<file path="config.mk">
export PLATFORM = ihp-sg13g2
export DESIGN_NAME = cdu_read_counter_ctrl
export DESIGN_NICKNAME = d
export VERILOG_FILES = /design/src/rtl/cdu_pkg.sv /design/src/rtl/cdu_sync2.sv /design/src/rtl/cdu_read_counter_ctrl.sv
export SDC_FILE = /design/constraint.sdc
export NUM_CORES = 1
export LEC_CHECK = 0
export BUFFER_PORTS_ARGS = -buffer_cell sg13g2_buf_4
export CELL_PAD_IN_SITES_DETAIL_PLACEMENT = 0
export CELL_PAD_IN_SITES_GLOBAL_PLACEMENT = 1
export CORE_AREA = 20 20 145 148
export DETAILED_ROUTE_END_ITERATION = 7
export DIE_AREA = 0 0 165 168
export PLACE_DENSITY_LB_ADDON = 0.1
export SLEW_MARGIN = 10
export SYNTH_ARGS = -nofsm -noshare
export SYNTH_HDL_FRONTEND = slang
export SYNTH_HIERARCHICAL = 1
export SYNTH_SLANG_ARGS = --single-unit
</file>
<file path="constraint.sdc">
create_clock -name clk -period 1.5 [get_ports clk]
set_input_delay 0.225 -clock clk [delete_from_list [all_inputs] [get_ports clk]]
set_output_delay 0.225 -clock clk [all_outputs]
set_load 0.01 [all_outputs]
</file>
<file path="src/rtl/cdu_pkg.sv">
// Shared types and constants for the CDU read-counter servo loop.
// Holds the loop state encoding and default step rates.
package cdu_pkg;

  localparam int LADDER_BITS    = 7;
  localparam int DEF_CNT_W      = 16;
  localparam int DEF_SLOW_DIV   = 8;
  localparam int DEF_FAST_DIV   = 2;
  localparam int DEF_SETTLE_CYC = 4;

  typedef enum logic [1:0] {
    HOLD,
    SLOW,
    FAST,
    SETTLE
  } cdu_state_e;

  typedef struct packed {
    logic f2;
    logic f1;
    logic sp;
  } cdu_flags_t;

  function automatic int max3(
    input int a,
    input int b,
    input int c
  );
    int m;
    m = a;
    if (b > m) m = b;
    if (c > m) m = c;
    return m;
  endfunction

endpackage

</file>
<file path="src/rtl/cdu_sync2.sv">
// Two-flop synchronizer for asynchronous threshold/sign flags.
// Synchronous active-low reset clears both stages.
module cdu_sync2 #(
  parameter int W = 1
) (
  input  logic         clk_i,
  input  logic         rst_ni,
  input  logic [W-1:0] d_i,
  output logic [W-1:0] q_o
);

  logic [W-1:0] s1_q;
  logic [W-1:0] s2_q;

  always_ff @(posedge clk_i) begin
    if (!rst_ni) begin
      s1_q <= '0;
      s2_q <= '0;
    end else begin
      s1_q <= d_i;
      s2_q <= s1_q;
    end
  end

  assign q_o = s2_q;

endmodule

</file>
<file path="src/rtl/cdu_read_counter_ctrl.sv">
// Read-counter servo: steps the counter from coarse/fine error flags
// and drives the active-low ladder switches that null the error.
module cdu_read_counter_ctrl
  import cdu_pkg::*;
#(
  parameter int CNT_W      = DEF_CNT_W,
  parameter int SLOW_DIV   = DEF_SLOW_DIV,
  parameter int FAST_DIV   = DEF_FAST_DIV,
  parameter int SETTLE_CYC = DEF_SETTLE_CYC,
  parameter bit DIR_INV    = 1'b0
) (
  input  logic             clk,
  input  logic             rst_n,
  input  logic             _TLF1H,
  input  logic             _TLF2H,
  input  logic             _ERRP,
  input  logic             zero,
  output logic [CNT_W-1:0] count,
  output logic             up_pulse,
  output logic             dn_pulse,
  output logic             _D15,
  output logic             _D16,
  output logic             _D17,
  output logic             _D18,
  output logic             _D19,
  output logic             _D20,
  output logic             _D21
);

  localparam int DIV_MAX = max3(SLOW_DIV, FAST_DIV, SETTLE_CYC);
  localparam int DIV_W   = $clog2(DIV_MAX + 1);

  localparam logic [DIV_W-1:0] SLOW_LAST   = DIV_W'(SLOW_DIV - 1);
  localparam logic [DIV_W-1:0] FAST_LAST   = DIV_W'(FAST_DIV - 1);
  localparam logic [DIV_W-1:0] SETTLE_LAST = DIV_W'(SETTLE_CYC - 1);

  cdu_flags_t       flags;
  cdu_state_e       state_q, state_d;
  logic [DIV_W-1:0] div_q, div_d;
  logic [CNT_W-1:0] cnt_q, cnt_d;
  logic             dir_q, dir_d;
  logic             up_q, up_d;
  logic             dn_q, dn_d;
  logic             dir_live;
  logic             step_up;
  logic             step_dn;

  cdu_sync2 #(
    .W($bits(cdu_flags_t))
  ) u_sync (
    .clk_i (clk),
    .rst_ni(rst_n),
    .d_i   ({_TLF2H, _TLF1H, _ERRP}),
    .q_o   (flags)
  );

  assign dir_live = flags.sp ^ DIR_INV;

  always_comb begin
    state_d = state_q;
    div_d   = div_q;
    dir_d   = dir_q;
    step_up = 1'b0;
    step_dn = 1'b0;
    unique case (state_q)
      HOLD: begin
        div_d = '0;
        if (flags.f2) begin
          state_d = FAST;
          dir_d   = dir_live;
        end else if (flags.f1) begin
          state_d = SLOW;
          dir_d   = dir_live;
        end
      end
      SLOW: begin
        if (div_q == SLOW_LAST) begin
          state_d = SETTLE;
          div_d   = '0;
          step_up = dir_q;
          step_dn = ~dir_q;
        end else begin
          div_d = div_q + 1'b1;
        end
      end
      FAST: begin
        // Exit wins over a due step so the loop never overshoots.
        if (!flags.f2 || (dir_live != dir_q)) begin
          state_d = SETTLE;
          div_d   = '0;
        end else if (div_q == FAST_LAST) begin
          div_d   = '0;
          step_up = dir_q;
          step_dn = ~dir_q;
        end else begin
          div_d = div_q + 1'b1;
        end
      end
      SETTLE: begin
        if (div_q == SETTLE_LAST) begin
          state_d = HOLD;
          div_d   = '0;
        end else begin
          div_d = div_q + 1'b1;
        end
      end
      default: begin
        state_d = HOLD;
        div_d   = '0;
      end
    endcase
    if (zero) begin
      state_d = HOLD;
      div_d   = '0;
      step_up = 1'b0;
      step_dn = 1'b0;
    end
  end

  always_comb begin
    cnt_d = cnt_q;
    unique case (1'b1)
      zero:    cnt_d = '0;
      step_up: cnt_d = cnt_q + 1'b1;
      step_dn: cnt_d = cnt_q - 1'b1;
      default: cnt_d = cnt_q;
    endcase
    up_d = step_up;
    dn_d = step_dn;
  end

  always_ff @(posedge clk) begin
    if (!rst_n) begin
      state_q <= HOLD;
      div_q   <= '0;
      cnt_q   <= '0;
      dir_q   <= 1'b0;
      up_q    <= 1'b0;
      dn_q    <= 1'b0;
    end else begin
      state_q <= state_d;
      div_q   <= div_d;
      cnt_q   <= cnt_d;
      dir_q   <= dir_d;
      up_q    <= up_d;
      dn_q    <= dn_d;
    end
  end

  logic [LADDER_BITS-1:0] ladder_n;

  assign ladder_n = ~cnt_q[LADDER_BITS-1:0];

  assign count    = cnt_q;
  assign up_pulse = up_q;
  assign dn_pulse = dn_q;
  assign _D21     = ladder_n[0];
  assign _D20     = ladder_n[1];
  assign _D19     = ladder_n[2];
  assign _D18     = ladder_n[3];
  assign _D17     = ladder_n[4];
  assign _D16     = ladder_n[5];
  assign _D15     = ladder_n[6];

endmodule

</file>
**Word-level counts from Yosys, hierarchy flattened**

Index checks and enable logic that the tools add are counted.

- Mux-type cells: 24
- Add/subtract/negate cells: 3
- Equal/unequal tests: 11
- Reduce and logical (&&, ||, !) cells: 8
- Bitwise gates (word level): 3

Operator list:

| cell | number |
|---|---|
| one-hot mux 16 bit (3 select lines) | 1 |
| adder 16 x 1 -> 16 bit (second input constant) | 1 |
| two-way mux 4 bit | 4 |
| one-hot mux 4 bit (4 select lines) | 1 |
| subtractor 16 x 1 -> 16 bit (second input constant) | 1 |
| two-way mux 1 bit | 10 |
| two-way mux 2 bit | 5 |
| one-hot mux 2 bit (4 select lines) | 1 |
| inverter 7 bit | 1 |
| != test 2 bit (second input constant) | 3 |
| adder 4 x 1 -> 4 bit (second input constant) | 1 |
| == test 2 bit (second input constant) | 2 |
| == test 4 x 1 -> 1 bit (second input constant) | 1 |
| == test 4 x 2 -> 1 bit (second input constant) | 1 |
| == test 4 x 3 -> 1 bit (second input constant) | 1 |
| one-hot mux 1 bit (2 select lines) | 2 |
| AND reduction 4 bit | 1 |
| != test 3 x 1 -> 1 bit (second input constant) | 1 |
| nonzero test 3 bit | 1 |
| == test 2 x 1 -> 1 bit (second input constant) | 1 |
| zero test 2 bit | 1 |
| inverter 1 bit | 2 |
| AND reduction 2 bit | 1 |
| nonzero test 2 bit | 1 |
| 4 further kinds | 4 |

- Output and inout port bits: 25
- Flip-flop bits (word level): 31
- Input bits: 6
- Word-level logic and storage cells: 57

**Depth between registers and ports, before layout**

Gate-level depths: netlist of run 1.

- Depth in word-level cells: 6
- Mapped depth: 10
- Depth with buffers taken out: 6

**Cells and area by module**

Netlist of run 1, hierarchy kept.

Modules (own cells, without submodules):

| module | instances | sequential area each (um^2) | cells each | area each (um^2) |
|---|---|---|---|---|
| cdu_read_counter_ctrl | 1 | 1,224.7 | 237 | 3,467.2 |
| cdu_sync2 | 1 | 293.9 | 13 | 355.6 |

**Least setup slack after synthesis of run 1**

Ideal clock, no wire load.

- Path type: register to register
- Start point: register div_q[0]
- End point: register cnt_q[6], in the netlist count[6]
- Buffers on the path: 1
- Library setup time: 0.118 ns
- Arrival time: 1.256 ns
- Clock period less this slack: 1.374 ns
- Path slack: 0.126 ns
- Stages on the path, launching flop included: 8
- Required time: 1.382 ns
- Cell sequence: dfrbpq_1 -> buf_8 -> nand3b_1 -> nor4_2 -> a21oi_2 -> a221oi_1 -> mux2_1 -> mux2_1

- Cells in the longest elaborated chain, start to end: 6
- Elaborated cells between the ends (all ways): 14
- Those cells by class: 2 x eq/ne; 11 x mux; 1 x reduce/logical

Ends and longest elaborated chain:

| element | line | text |
|---|---|---|
| from (decl) | cdu_read_counter_ctrl.sv:39 | `logic [DIV_W-1:0] div_q, div_d;` |
| from (signal assigned) | cdu_read_counter_ctrl.sv:142 | `div_q <= div_d;` |
| == test 4 x 1 -> 1 bit | cdu_read_counter_ctrl.sv:91 | `end else if (div_q == FAST_LAST) begin` |
| two-way mux 1 bit | cdu_read_counter_ctrl.sv:91 |  |
| two-way mux 1 bit | cdu_read_counter_ctrl.sv:88 | `if (!flags.f2 \|\| (dir_live != dir_q)) begin` |
| one-hot mux 1 bit (2 select lines) | cdu_read_counter_ctrl.sv:65 | `unique case (state_q)` |
| two-way mux 1 bit | cdu_read_counter_ctrl.sv:112 | `if (zero) begin` |
| one-hot mux 16 bit (3 select lines) or nonzero test 3 bit (tied branches) | -- |  |
| to (signal assigned) | cdu_read_counter_ctrl.sv:143 | `cnt_q <= cnt_d;` |
| to (decl) | cdu_read_counter_ctrl.sv:40 | `logic [CNT_W-1:0] cnt_q, cnt_d;` |

Several ways; a longest one is shown, not always the timed one.
A chain may end at the register's enable or synchronous reset.

**Worst setup path after layout of run 1**

- Start point: register dir_q
- End point: register cnt_q[8], in the netlist count[8]

- Cells in the longest elaborated chain, start to end: 6
- Elaborated cells between the ends (all ways): 15
- Those cells by class: 1 x eq/ne; 11 x mux; 1 x bitwise; 2 x reduce/logical

Ends and longest elaborated chain:

| element | line | text |
|---|---|---|
| from (decl) | cdu_read_counter_ctrl.sv:41 | `logic dir_q, dir_d;` |
| from (signal assigned) | cdu_read_counter_ctrl.sv:144 | `dir_q <= dir_d;` |
| != test 1 bit or inverter 1 bit (tied branches) | cdu_read_counter_ctrl.sv:88, cdu_read_counter_ctrl.sv:81, cdu_read_counter_ctrl.sv:94 |  |
| logical OR 1 bit or two-way mux 1 bit (tied branches) | cdu_read_counter_ctrl.sv:88, cdu_read_counter_ctrl.sv:91 |  |
| two-way mux 1 bit | cdu_read_counter_ctrl.sv:88 |  |
| one-hot mux 1 bit (2 select lines) | cdu_read_counter_ctrl.sv:65 |  |
| two-way mux 1 bit | cdu_read_counter_ctrl.sv:112 |  |
| one-hot mux 16 bit (3 select lines) or nonzero test 3 bit (tied branches) | -- |  |

Several ways; a longest one is shown, not always the timed one.

==> summary.txt, run 1 <==
Drt
  • Post-route ant nets: 0
  • Metal3 Wirelength: 4.50 mm
  • DRC Markers: 0
  • DRT iter0 DRCs: 85
  • DR vias/cell: between 5 and 6
  • First-pass DRT Iterations: 4
  • Total wire length: 9.25 mm
  • Vias: between 2000 and 2500
  • Metal4 WL: 173 um
  • WL per Instance: 25.2 um
  • Metal2 wire length: 4.57 mm

Logic synthesis
  • Mapped Avg Cell Area: 15.3 um2
  • Synth Warn #: 4
  • Area leader, netlist: dfrbpq_1
  • Count of cell types in the netlist: 34
  • Cell Area, Synth: between 3000 and 4000 um2
  • Area contributors post-synth: dfrbpq_1, nor2_1, mux2_1
  • Post-synth top flop: dfrbpq_1
  • Synth Instances: 250
  • Sequential area share after synthesis: 39.7%
  • Yosys reg bits: 31
  • Synth top area share: 39.7%

Finish
  • Layout cell share with drive strength beyond 1: 16.3%
  • Net count, final: 374
  • P&R area growth vs syn: 27.6%
  • Final Non-Filler Cells: around 370
  • Diode count: 0
  • Util after Layout: 31.3%

Floorplanning
  • CORE AREA: 15600 um2
  • Ports: 31
  • TAP cells: 0
  • Starting Density: 24.6%
  • Die area: 27700 um2
  • Die width: approximately 170 um
  • Die Y: 168 um
  • Number of placement rows: 33

Pwr
  • Power consumption: 1.64 mW
  • Leakage power: 677 nW
  • PwrDens: 336 nW/um2
  • Worst IR Drop VDD: 5130 uV

Hold path
  • Class of the worst hold path: in2reg
  • Hold depth: 2

STA
  • Max-fanout violation count: 0
  • Max-slew violations: 0
  • Final setup TNS: 0 ns
  • Period utilization: 98.2%
  • Final Hold Fails: 0
  • Tmin final: 1.47 ns
  • Worst-Margin Slew: between 0.3 and 0.4 ns
  • Slew HR: between 80 and 90%
  • Clk_skew: 0.00729 ns
  • # setup viols final: 0
  • RSZ-0062 raised after global routing: yes
  • FMAX: ~680 MHz

Global route
  • GRT Total Usage: 4.75%
  • Vias in the first global route: roughly 2200
  • Largest net degree at the start of global routing: 9
  • First-pass GRT wire length: 14.5 mm
  • Initial antenna violation count: 0
  • Final global-route overflow total: 0

Place
  • Dpl cells: 352
  • Routability cong.: 0.480
  • # port buffers: 30
  • HPWL after DPL: approximately 7.4 mm

Critical path
  • Startpoint types: flip-flop
  • Critical path type: reg2reg
  • Required time worst endpoint: 1.61 ns
  • Crit-path cells: buf_8 -> or2_1 -> nor3_2 -> buf_2 -> a221oi_1 -> a221oi_1 -> mux2_1 -> mux2_1
  • CP Capture Type: flip-flop
  • WP depth: 8
  • CP max FO: 4
  • Arrival time worst endpoint: 1.59 ns
  • Worst path max stage delay: around 0.22 ns
  • CP delay by family, top: multiplexers
  • Reg2Reg Depth: 8
  • CP max stage cell: mux2_1
  • WP buf/inv: 2

Job
  • Max-cap violations: 0

Status
  • Status: finished clean

Clock network
  • Clock transition at path regs: 0.04 ns
  • TritonCTS buffer count: 9
  • CTS H-Tree Depth: 3
  • Clock root cell: buf_4
  • Hold bufs inserted after CTS: 0
  • CTS Buffer Depth: 2
  • CTS tree: done
  • Worst skew pair latency: between 0.2 and 0.25 ns
  • Clock sink count: 31
-- cell usage after synthesis, types with 5 or more instances --
cell      instances
nor3_1           10
a221oi_1          8
nor4_1            7
dfrbpq_1         31
or3_1             5
inv_1            14
nand2_1          12
nand3_1          10
xnor2_1           7
buf_8             6
a21oi_1          16
nor2_1           34
o21ai_1          13
and2_1           13
nand4_1           7
mux2_1           10
-- layer usage --
layer	global-route usage [%]	part of all wire (%)	up-vias
Metal5	0	0	-
Metal4	0	1.9	0
Metal3	8.49	49	20
Metal2	10.7	49	916
Metal1	-	-	1110
-- registers in the layout (all words and copies together), names as in the netlist --
signal and flops:
count 16, dir_q 1, div_q 4, dn_pulse 1, state_q 2, u_sync/q_o 3, u_sync/s1_q 3, up_pulse 1
-- worst reg2reg max path, delay by kind of cell, from the launching register on --
family | cells | stage delay [ns]
multiplexers | 2 | 0.35
flip-flops | 1 | 0.20
buffers and inverters | 2 | 0.21
AND/OR/NAND/NOR | 2 | 0.33
AO/OA/AOI/OAI | 2 | 0.28
-- what timing repair did --
item	CTS	global route
setup buffers	0	5
setup endpoints to repair	0	13
resized for setup	0	9
-- area by class of cell --
class / count / area (um2)
multi-input combinational: 189 / 2010
inverter: 14 / 76.2
tie: 31 / 225
timing repair buffer: 92 / 913
clock buffer: 9 / 131
sequential: 31 / 1520
fill: 1098 / 10700
clock inverter: 1 / 5.44
-- final timing paths --
| path | from | to | slack [ns] |
|---|---|---|---|
| setup reg to reg | dir_q$_SDFFE_PN0P_ | count[8]$_SDFFE_PN0P_ | 0.03 |
| setup / recovery | dir_q$_SDFFE_PN0P_ | count[8]$_SDFFE_PN0P_ | 0.03 |
| hold / removal | _TLF1H | u_sync/s1_q[1]$_SDFF_PN0_ | 0.14 |
| hold reg to reg | u_sync/s1_q[2]$_SDFF_PN0_ | u_sync/q_o[2]$_SDFF_PN0_ | 0.26 |
-- placed cells by master (no fill, tap or decap) --
cell	netlist	layout
nor2b_1	4	4
nand2_1	12	12
o21ai_1	13	13
and2_2	0	1
buf_1	3	55
tiehi	2	31
buf_2	2	6
nor4_1	7	7
a21oi_2	2	2
or3_1	5	5
or2_1	2	2
dfrbpq_2	0	1
mux2_1	10	10
dfrbpq_1	31	30
xnor2_1	7	7
nor4_2	4	4
buf_4	3	39
nor2_1	34	33
a21oi_1	16	16
nand2b_1	4	4
a221oi_1	8	8
a21o_1	2	2
nor3_1	10	8
or4_1	2	2
nor2_2	1	2
nand3_1	10	10
and2_1	13	12
inv_1	14	15
buf_8	6	1
a22oi_1	4	4
nor3_2	1	3
nand4_1	7	7
nand3b_1	2	2
or2_2	1	1
xor2_1	4	4
and3_1	4	4
-- cell families (layout without fill, tap and decap cells) --
group	count (synthesis)	in the layout	share of synthesized area [%]
flip-flops	31	31	39.7
XOR/XNOR	11	11	4.18
AND/OR/NAND/NOR	123	123	30.6
multiplexers	10	10	4.75
buffers and inverters	28	116	7.88
other	2	31	0.380
AO/OA/AOI/OAI	45	45	12.5
-- metrics by stage --
step / cell area (um2) / hold WS [ns] / worst slack (ns)
finish: 4880 / 0.144 / 0.0268
global route: 4880 / 0.119 / -0.0195
CTS: 4800 / 0.130 / 0.0227
detailed placement: 4660 / 0.251 / 0.0317
global placement: 4660 / 0.250 / 0.0237
floorplan: 4030 / 0.249 / 0.126
-- power breakdown --
part	switching, mW	internal [mW]	total, mW
clock network	0.217	0.221	0.439
registers	0.00264	1.13	1.13
logic	0.0421	0.0264	0.0686
Power figures use the tool's default switching activity.
==> inputs of run 2 (changes only) <==
==> constraint.sdc (replaced) <==
create_clock -name clk -period 1.5 [get_ports clk]
set_input_delay 0.3 -clock clk [delete_from_list [all_inputs] [get_ports clk]]
set_output_delay 0.3 -clock clk [all_outputs]
set_load 0.01 [all_outputs]
==> run 2 against run 1 <==
Net effect:
- first-iteration DRC count is 35% lower
- clock power decreased by 1%
- flip-flop and latch count did not move
- register-to-register slack better by 0.05 ns
- sequential share of layout area is 0.12 points lower
- critical path type unchanged
- critical endpoint is now count[10]$_SDFFE_PN0P_
- largest power group unchanged
- highest routed layer unchanged
==> summary.txt, run 2 (synthesized netlist as in run 1, its figures left out) <==
STA
  • Max-fanout violation count: 0 (unchanged)
  • # setup viols final: 0 (unchanged)
  • Worst-Margin Slew: 0.337 ns (was 0.301 ns)
  • Slew HR: 86.6% (was 88.0%)
  • Clk_skew: 0.00659 ns (was 0.00729 ns)
  • Period utilization: 94.8% (was 98.2%)
  • Tmin final: 1.42 ns (was 1.47 ns)
  • Max-slew violations: 0 (unchanged)
  • Final setup TNS: 0 ns (unchanged)
  • Final Hold Fails: 0 (unchanged)
  • FMAX: 703 MHz (was 679 MHz)

Critical path
  • R2R setup slack: 0.08 ns (was 0.03 ns)
  • Required time worst endpoint: 1.61 ns (about the same)
  • Reg2Reg Depth: 7 (was 8)
  • Reg2reg start: dir_q$_SDFFE_PN0P_ (unchanged)
  • Startpoint types: flip-flop (unchanged)
  • CP Capture Type: flip-flop (unchanged)
  • Worst r2r dst: count[10]$_SDFFE_PN0P_ (was count[8]$_SDFFE_PN0P_)
  • Critical path type: reg2reg (unchanged)
  • Arrival time worst endpoint: 1.53 ns (was 1.59 ns)
  • CP max FO: 7 (was 4)

Drt
  • DRC Markers: 0 (unchanged)
  • Post-route ant nets: 0 (unchanged)
  • DRT iter0 DRCs: 55 (was 85)
  • Total wire length: 9.07 mm (was 9.25 mm)
  • DR vias/cell: 5.51 (was 5.57)
  • Vias: 2039 (was 2046)
  • First-pass DRT Iterations: 4 (unchanged)
  • Metal3 Wirelength: 4.38 mm (was 4.50 mm)
  • Metal2 wire length: 4.62 mm (was 4.57 mm)
  • Metal4 WL: 68 um (was 173 um)
  • WL per Instance: 24.5 um (was 25.2 um)

Pwr
  • Worst IR Drop VDD: 10400 uV (was 5130 uV)
  • PwrDens: 332 nW/um2 (was 336 nW/um2)
  • Power consumption: 1.63 mW (was 1.64 mW)
  • Leakage power: 677 nW (about the same)

Floorplanning
  • Starting Density: 24.6% (unchanged)
  • CORE AREA: 15600 um2 (unchanged)
  • Die Y: 168 um (unchanged)
  • Die area: 27700 um2 (unchanged)
  • Number of placement rows: 33 (unchanged)
  • TAP cells: 0 (unchanged)
  • Die width: 165 um (unchanged)
  • Ports: 31 (unchanged)

Finish
  • Most frequent cells in the layout: buf_1, buf_4, nor2_1 (unchanged)
  • P&R area growth vs syn: 28.4% (was 27.6%)
  • Most common cell after layout, fill and taps aside: buf_1 (unchanged)
  • Max reg flops: 16 (unchanged)
  • Diode count: 0 (unchanged)
  • Final Non-Filler Cells: 370 (was 367)
  • Layout cell share with drive strength beyond 1: 16.5% (was 16.3%)
  • Net count, final: 377 (was 374)

Global route
  • Initial antenna violation count: 0 (unchanged)
  • Vias in the first global route: 2129 (was 2235)
  • Largest net degree at the start of global routing: 9 (unchanged)
  • GRT Total Usage: 4.67% (was 4.75%)
  • Final global-route overflow total: 0 (unchanged)
  • First-pass GRT wire length: 14.2 mm (was 14.5 mm)

Status
  • Status: finished clean (unchanged)

Hold path
  • Endpoint of the worst hold path: u_sync/s1_q[1]$_SDFF_PN0_ (unchanged)
  • Min-Delay Startpoint: _TLF1H (unchanged)
  • Class of the worst hold path: in2reg (unchanged)
  • Hold depth: 2 (unchanged)

Clock network
  • CTS Buffer Depth: 2 (unchanged)
  • CTS H-Tree Depth: 3 (unchanged)
  • CTS tree: done (unchanged)
  • Clock sink count: 31 (unchanged)
  • Worst skew pair latency: 0.23 ns (about the same)
  • TritonCTS buffer count: 9 (unchanged)
  • Clock root cell: buf_4 (unchanged)
  • Clock transition at path regs: 0.04 ns (about the same)

Place
  • # port buffers: 30 (unchanged)
  • Routability cong.: 0.480 (about the same)
  • HPWL after DPL: 7.33 mm (was 7.43 mm)
  • Dpl cells: 352 (unchanged)

Job
  • Max-cap violations: 0 (unchanged)
run 2: cell count changes in the layout (fill, tap and decap cells not counted), sizes merged:
cell	previous run	this run
buf	101	104
run 2: report_power, final:
| part | internal (mW) | switching [mW] | total, mW |
|---|---|---|---|
| combinational | 0.0271 | 0.0410 | 0.0682 |
| clock | 0.221 | 0.212 | 0.433 |
| sequential | 1.13 | 0.00296 | 1.13 |
run 2: worst max path at each step:
| stage | from | end | slack (ns) | cells past startpoint |
|---|---|---|---|---|
| CTS | count[5]$_SDFFE_PN0P_ | count[14]$_SDFFE_PN0P_ | 0.01 | 7 |
| finish | dir_q$_SDFFE_PN0P_ | count[10]$_SDFFE_PN0P_ | 0.08 | 7 |
| floorplan | div_q[0]$_SDFF_PP0_ | count[6]$_SDFFE_PN0P_ | 0.13 | 7 |
| global placement | zero | count[6]$_SDFFE_PN0P_ | -0.01 | 8 |
| global route | state_q[1]$_SDFFE_PP0P_ | count[10]$_SDFFE_PN0P_ | -0.009 | 6 |
| detailed placement | zero | count[6]$_SDFFE_PN0P_ | -0.03 | 8 |
run 2: per-stage QoR:
stage	cell area [um2]	setup slack [ns]	hold WS [ns]	utilization, %
finish	4910	0.0776	0.222	31.5
global route	4910	-0.00876	0.198	31.5
CTS	4810	0.0134	0.210	30.9
detailed placement	4670	-0.0274	0.252	30.0
global placement	4670	-0.0103	0.251	30.0
floorplan	4030	0.126	0.249	-
run 2: area by class of cell:
type,count,area [um2]
repair buffers,95,947
flip-flops and latches,31,1520
tie cells,31,225
multi-input cells,189,2000
fillers,1097,10700
inverters,14,76.2
clock buffers,9,131
clock inverters,1,5.44
run 2: metal layers:
layer   GRT usage, %  share of wire [%]  vias up
Metal1             -                  -     1118
Metal2          10.3                 51      908
Metal3          8.48                 48       13
Metal4             0               0.75        0
Metal5             0                  0        -
run 2: repair_timing:
item | in CTS | in global routing
hold buffers | 0 | 0
setup buffers | 0 | 8
resized for setup | 0 | 8
endpoints found under the setup margin | 0 | 13
run 2: worst max-delay path, stage by stage, from the launching register on:
cell	delay, ns
dfrbpq_2	0.21
xor2_1	0.12
buf_1	0.09
or4_1	0.27
a21oi_2	0.17
nand4_1	0.14
a22oi_1	0.13
mux2_1	0.18
==> inputs of run 3 (changes only) <==
==> constraint.sdc (replaced) <==
create_clock -name clk -period 1.5 [get_ports clk]
set_input_delay 0.075 -clock clk [delete_from_list [all_inputs] [get_ports clk]]
set_output_delay 0.075 -clock clk [all_outputs]
set_load 0.01 [all_outputs]
==> run 3 against run 2 <==
Net effect:
- worst setup slack got worse by 0.023 ns
- clock power up 5.1%
- clock skew increased by 0.0064 ns
- sequential share of layout area rose by 0.22 points
- hold slack got worse by 0.19 ns
- core utilization fell by 0.34 points
- largest cell class unchanged
- cell area decreased by 1.1%
- critical path type unchanged
==> summary.txt, run 3 (synthesized netlist as in run 1, its figures left out) <==
STA
  • # setup viols final: 0 (unchanged)
  • Tmin final: 1.45 ns (was 1.42 ns)
  • Worst-Margin Slew: 0.335 ns (was 0.337 ns)
  • Period utilization: 96.3% (was 94.8%)
  • Max-fanout violation count: 0 (unchanged)
  • Max-slew violations: 0 (unchanged)
  • Final Hold Fails: 0 (unchanged)
  • Hold_ws: 0.0344 ns (was 0.222 ns)
  • Slew HR: 86.6% (about the same)
  • FMAX: 692 MHz (was 703 MHz)
  • Fin worst setup slack: 0.0549 ns (was 0.0776 ns)
  • Clk_skew: 0.0130 ns (was 0.00659 ns)

Floorplanning
  • Die Y: 168 um (unchanged)
  • Starting Density: 24.6% (unchanged)
  • Die area: 27700 um2 (unchanged)
  • Ports: 31 (unchanged)
  • CORE AREA: 15600 um2 (unchanged)
  • Die width: 165 um (unchanged)
  • TAP cells: 0 (unchanged)
  • Number of placement rows: 33 (unchanged)

Clock network
  • Clock root cell: buf_4 (unchanged)
  • CTS Buffer Depth: 2 (unchanged)
  • TritonCTS buffer count: 9 (unchanged)
  • Worst skew pair latency: 0.23 ns (about the same)
  • CTS H-Tree Depth: 3 (unchanged)
  • Clock sink count: 31 (unchanged)
  • CTS tree: done (unchanged)
  • Clock transition at path regs: 0.05 ns (was 0.04 ns)

Critical path
  • Setup crit start: div_q[3]$_SDFF_PP0_ (was dir_q$_SDFFE_PN0P_)
  • Crit path to: count[8]$_SDFFE_PN0P_ (was count[10]$_SDFFE_PN0P_)
  • Worst path max stage delay: 0.24 ns (was 0.27 ns)
  • CP dominant cell by count: mux2_1
  • CP max FO: 4 (was 7)
  • CP delay by family, top: simple AND/OR/NAND/NOR gates (unchanged)
  • Critical path type: reg2reg (unchanged)
  • Worst r2r dst: count[8]$_SDFFE_PN0P_ (was count[10]$_SDFFE_PN0P_)
  • Arrival time worst endpoint: 1.55 ns (was 1.53 ns)
  • WP buf/inv: 1 (unchanged)
  • CP Capture Type: flip-flop (unchanged)
  • Reg2Reg Depth: 7 (unchanged)
  • Reg2reg start: div_q[3]$_SDFF_PP0_ (was dir_q$_SDFFE_PN0P_)
  • R2R setup slack: 0.05 ns (was 0.08 ns)
  • WP depth: 7 (unchanged)
  • CP max stage cell: nor4_2 (was or4_1)
  • Crit-path cells: nand3b_1 -> nor4_2 -> a21oi_2 -> a221oi_1 -> buf_2 -> mux2_1 -> mux2_1 (was xor2_1 -> buf_1 -> or4_1 -> a21oi_2 -> nand4_1 -> a22oi_1 -> mux2_1)
  • Required time worst endpoint: 1.61 ns (about the same)
  • Startpoint types: flip-flop (unchanged)

Global route
  • First-pass GRT wire length: 14.1 mm (was 14.2 mm)
  • Final global-route overflow total: 0 (unchanged)
  • GRT Total Usage: 4.62% (was 4.67%)
  • Initial antenna violation count: 0 (unchanged)
  • Largest net degree at the start of global routing: 9 (unchanged)
  • Vias in the first global route: 2150 (was 2129)

Status
  • Status: finished clean (unchanged)

Hold path
  • Class of the worst hold path: in2reg (unchanged)

Finish
  • Max reg flops: 16 (unchanged)
  • Net count, final: 370 (was 377)
  • Most common cell after layout, fill and taps aside: buf_1 (unchanged)
  • Final non-filler cell area: 4860 um2 (was 4910 um2)
  • Diode count: 0 (unchanged)
  • Most frequent cells in the layout: buf_1, buf_4, nor2_1 (unchanged)
  • P&R area growth vs syn: 27.1% (was 28.4%)
  • Layout cell share with drive strength beyond 1: 15.7% (was 16.5%)

Drt
  • DR vias/cell: 5.54 (was 5.51)
  • First-pass DRT Iterations: 4 (unchanged)
  • Total wire length: 9.07 mm (about the same)
  • WL per Instance: 25.0 um (was 24.5 um)
  • DRC Markers: 0 (unchanged)
  • Vias: 2010 (was 2039)
  • DRT iter0 DRCs: 103 (was 55)
  • Post-route ant nets: 0 (unchanged)

Place
  • HPWL after DPL: 7.23 mm (was 7.33 mm)
  • Post-DP Area: 4650 um2 (was 4670 um2)
  • Dpl ws: 0.0484 ns (was -0.0274 ns)
  • Routability cong.: 0.479 (was 0.480)
  • # port buffers: 30 (unchanged)

Pwr
  • Leakage power: 685 nW (was 677 nW)
  • PwrDens: 341 nW/um2 (was 332 nW/um2)
  • Worst IR Drop VDD: 3540 uV (was 10400 uV)

Job
  • Max-cap violations: 0 (unchanged)
run 3: cell count changes in the layout (fill, tap and decap cells not counted), moves of 3 or more:
cell | before | now
dfrbpq_2 | 3 | 0
buf_1 | 57 | 48
dlygate4sd3_1 | 0 | 3
dfrbpq_1 | 28 | 31
run 3: final cells by class:
type | count | area [um2]
Multi-Input combinational cell | 189 | 2000
Clock inverter | 1 | 5.44
Sequential cell | 31 | 1520
Tie cell | 31 | 225
Fill cell | 1080 | 10700
Clock buffer | 9 | 131
Inverter | 14 | 76.2
Timing Repair Buffer | 88 | 902
run 3: timing repair:
| action | CTS | global route |
|---|---|---|
| gates resized for setup | 0 | 2 |
| setup buffers | 0 | 1 |
| hold buffers | 3 | 0 |
| hold endpoints to repair | 3 | 0 |
| endpoints found under the setup margin | 0 | 3 |
run 3: worst min path at each step:
stage                start                         to  depth (start not counted)  slack (ns)
floorplan            rst_n         dir_q$_SDFFE_PN0P_                          1        0.16
CTS                  rst_n        dn_pulse$_SDFF_PN0_                          2        0.03
global route         rst_n        dn_pulse$_SDFF_PN0_                          2        0.02
finish               rst_n        dn_pulse$_SDFF_PN0_                          2        0.03
global placement    _TLF1H  u_sync/s1_q[1]$_SDFF_PN0_                          2        0.23
detailed placement  _TLF1H  u_sync/s1_q[1]$_SDFF_PN0_                          2        0.23
run 3: per-stage QoR:
| stage | power [mW] | util, % | setup TNS [ns] | cells |
|---|---|---|---|---|
| floorplan | 1.18 | - | 0 | 279 |
| global placement | 1.21 | 29.9 | 0 | 349 |
| detailed placement | 1.21 | 29.9 | 0 | 349 |
| CTS | 1.68 | 31.1 | 0 | 362 |
| global route | 1.73 | 31.2 | -0.0170 | 363 |
| finish | 1.66 | 31.2 | 0 | 363 |
run 3: layer usage:
layer | wire length, um | global-route usage [%]
Metal4 | 30 | 0
Metal2 | 4580 | 10.3
Metal5 | 0 | 0
Metal3 | 4460 | 8.30
run 3: where the power goes:
group	switching [mW]	total (mW)	internal, mW
sequential	0.00272	1.13	1.13
combinational	0.0423	0.0725	0.0302
clock	0.233	0.455	0.222
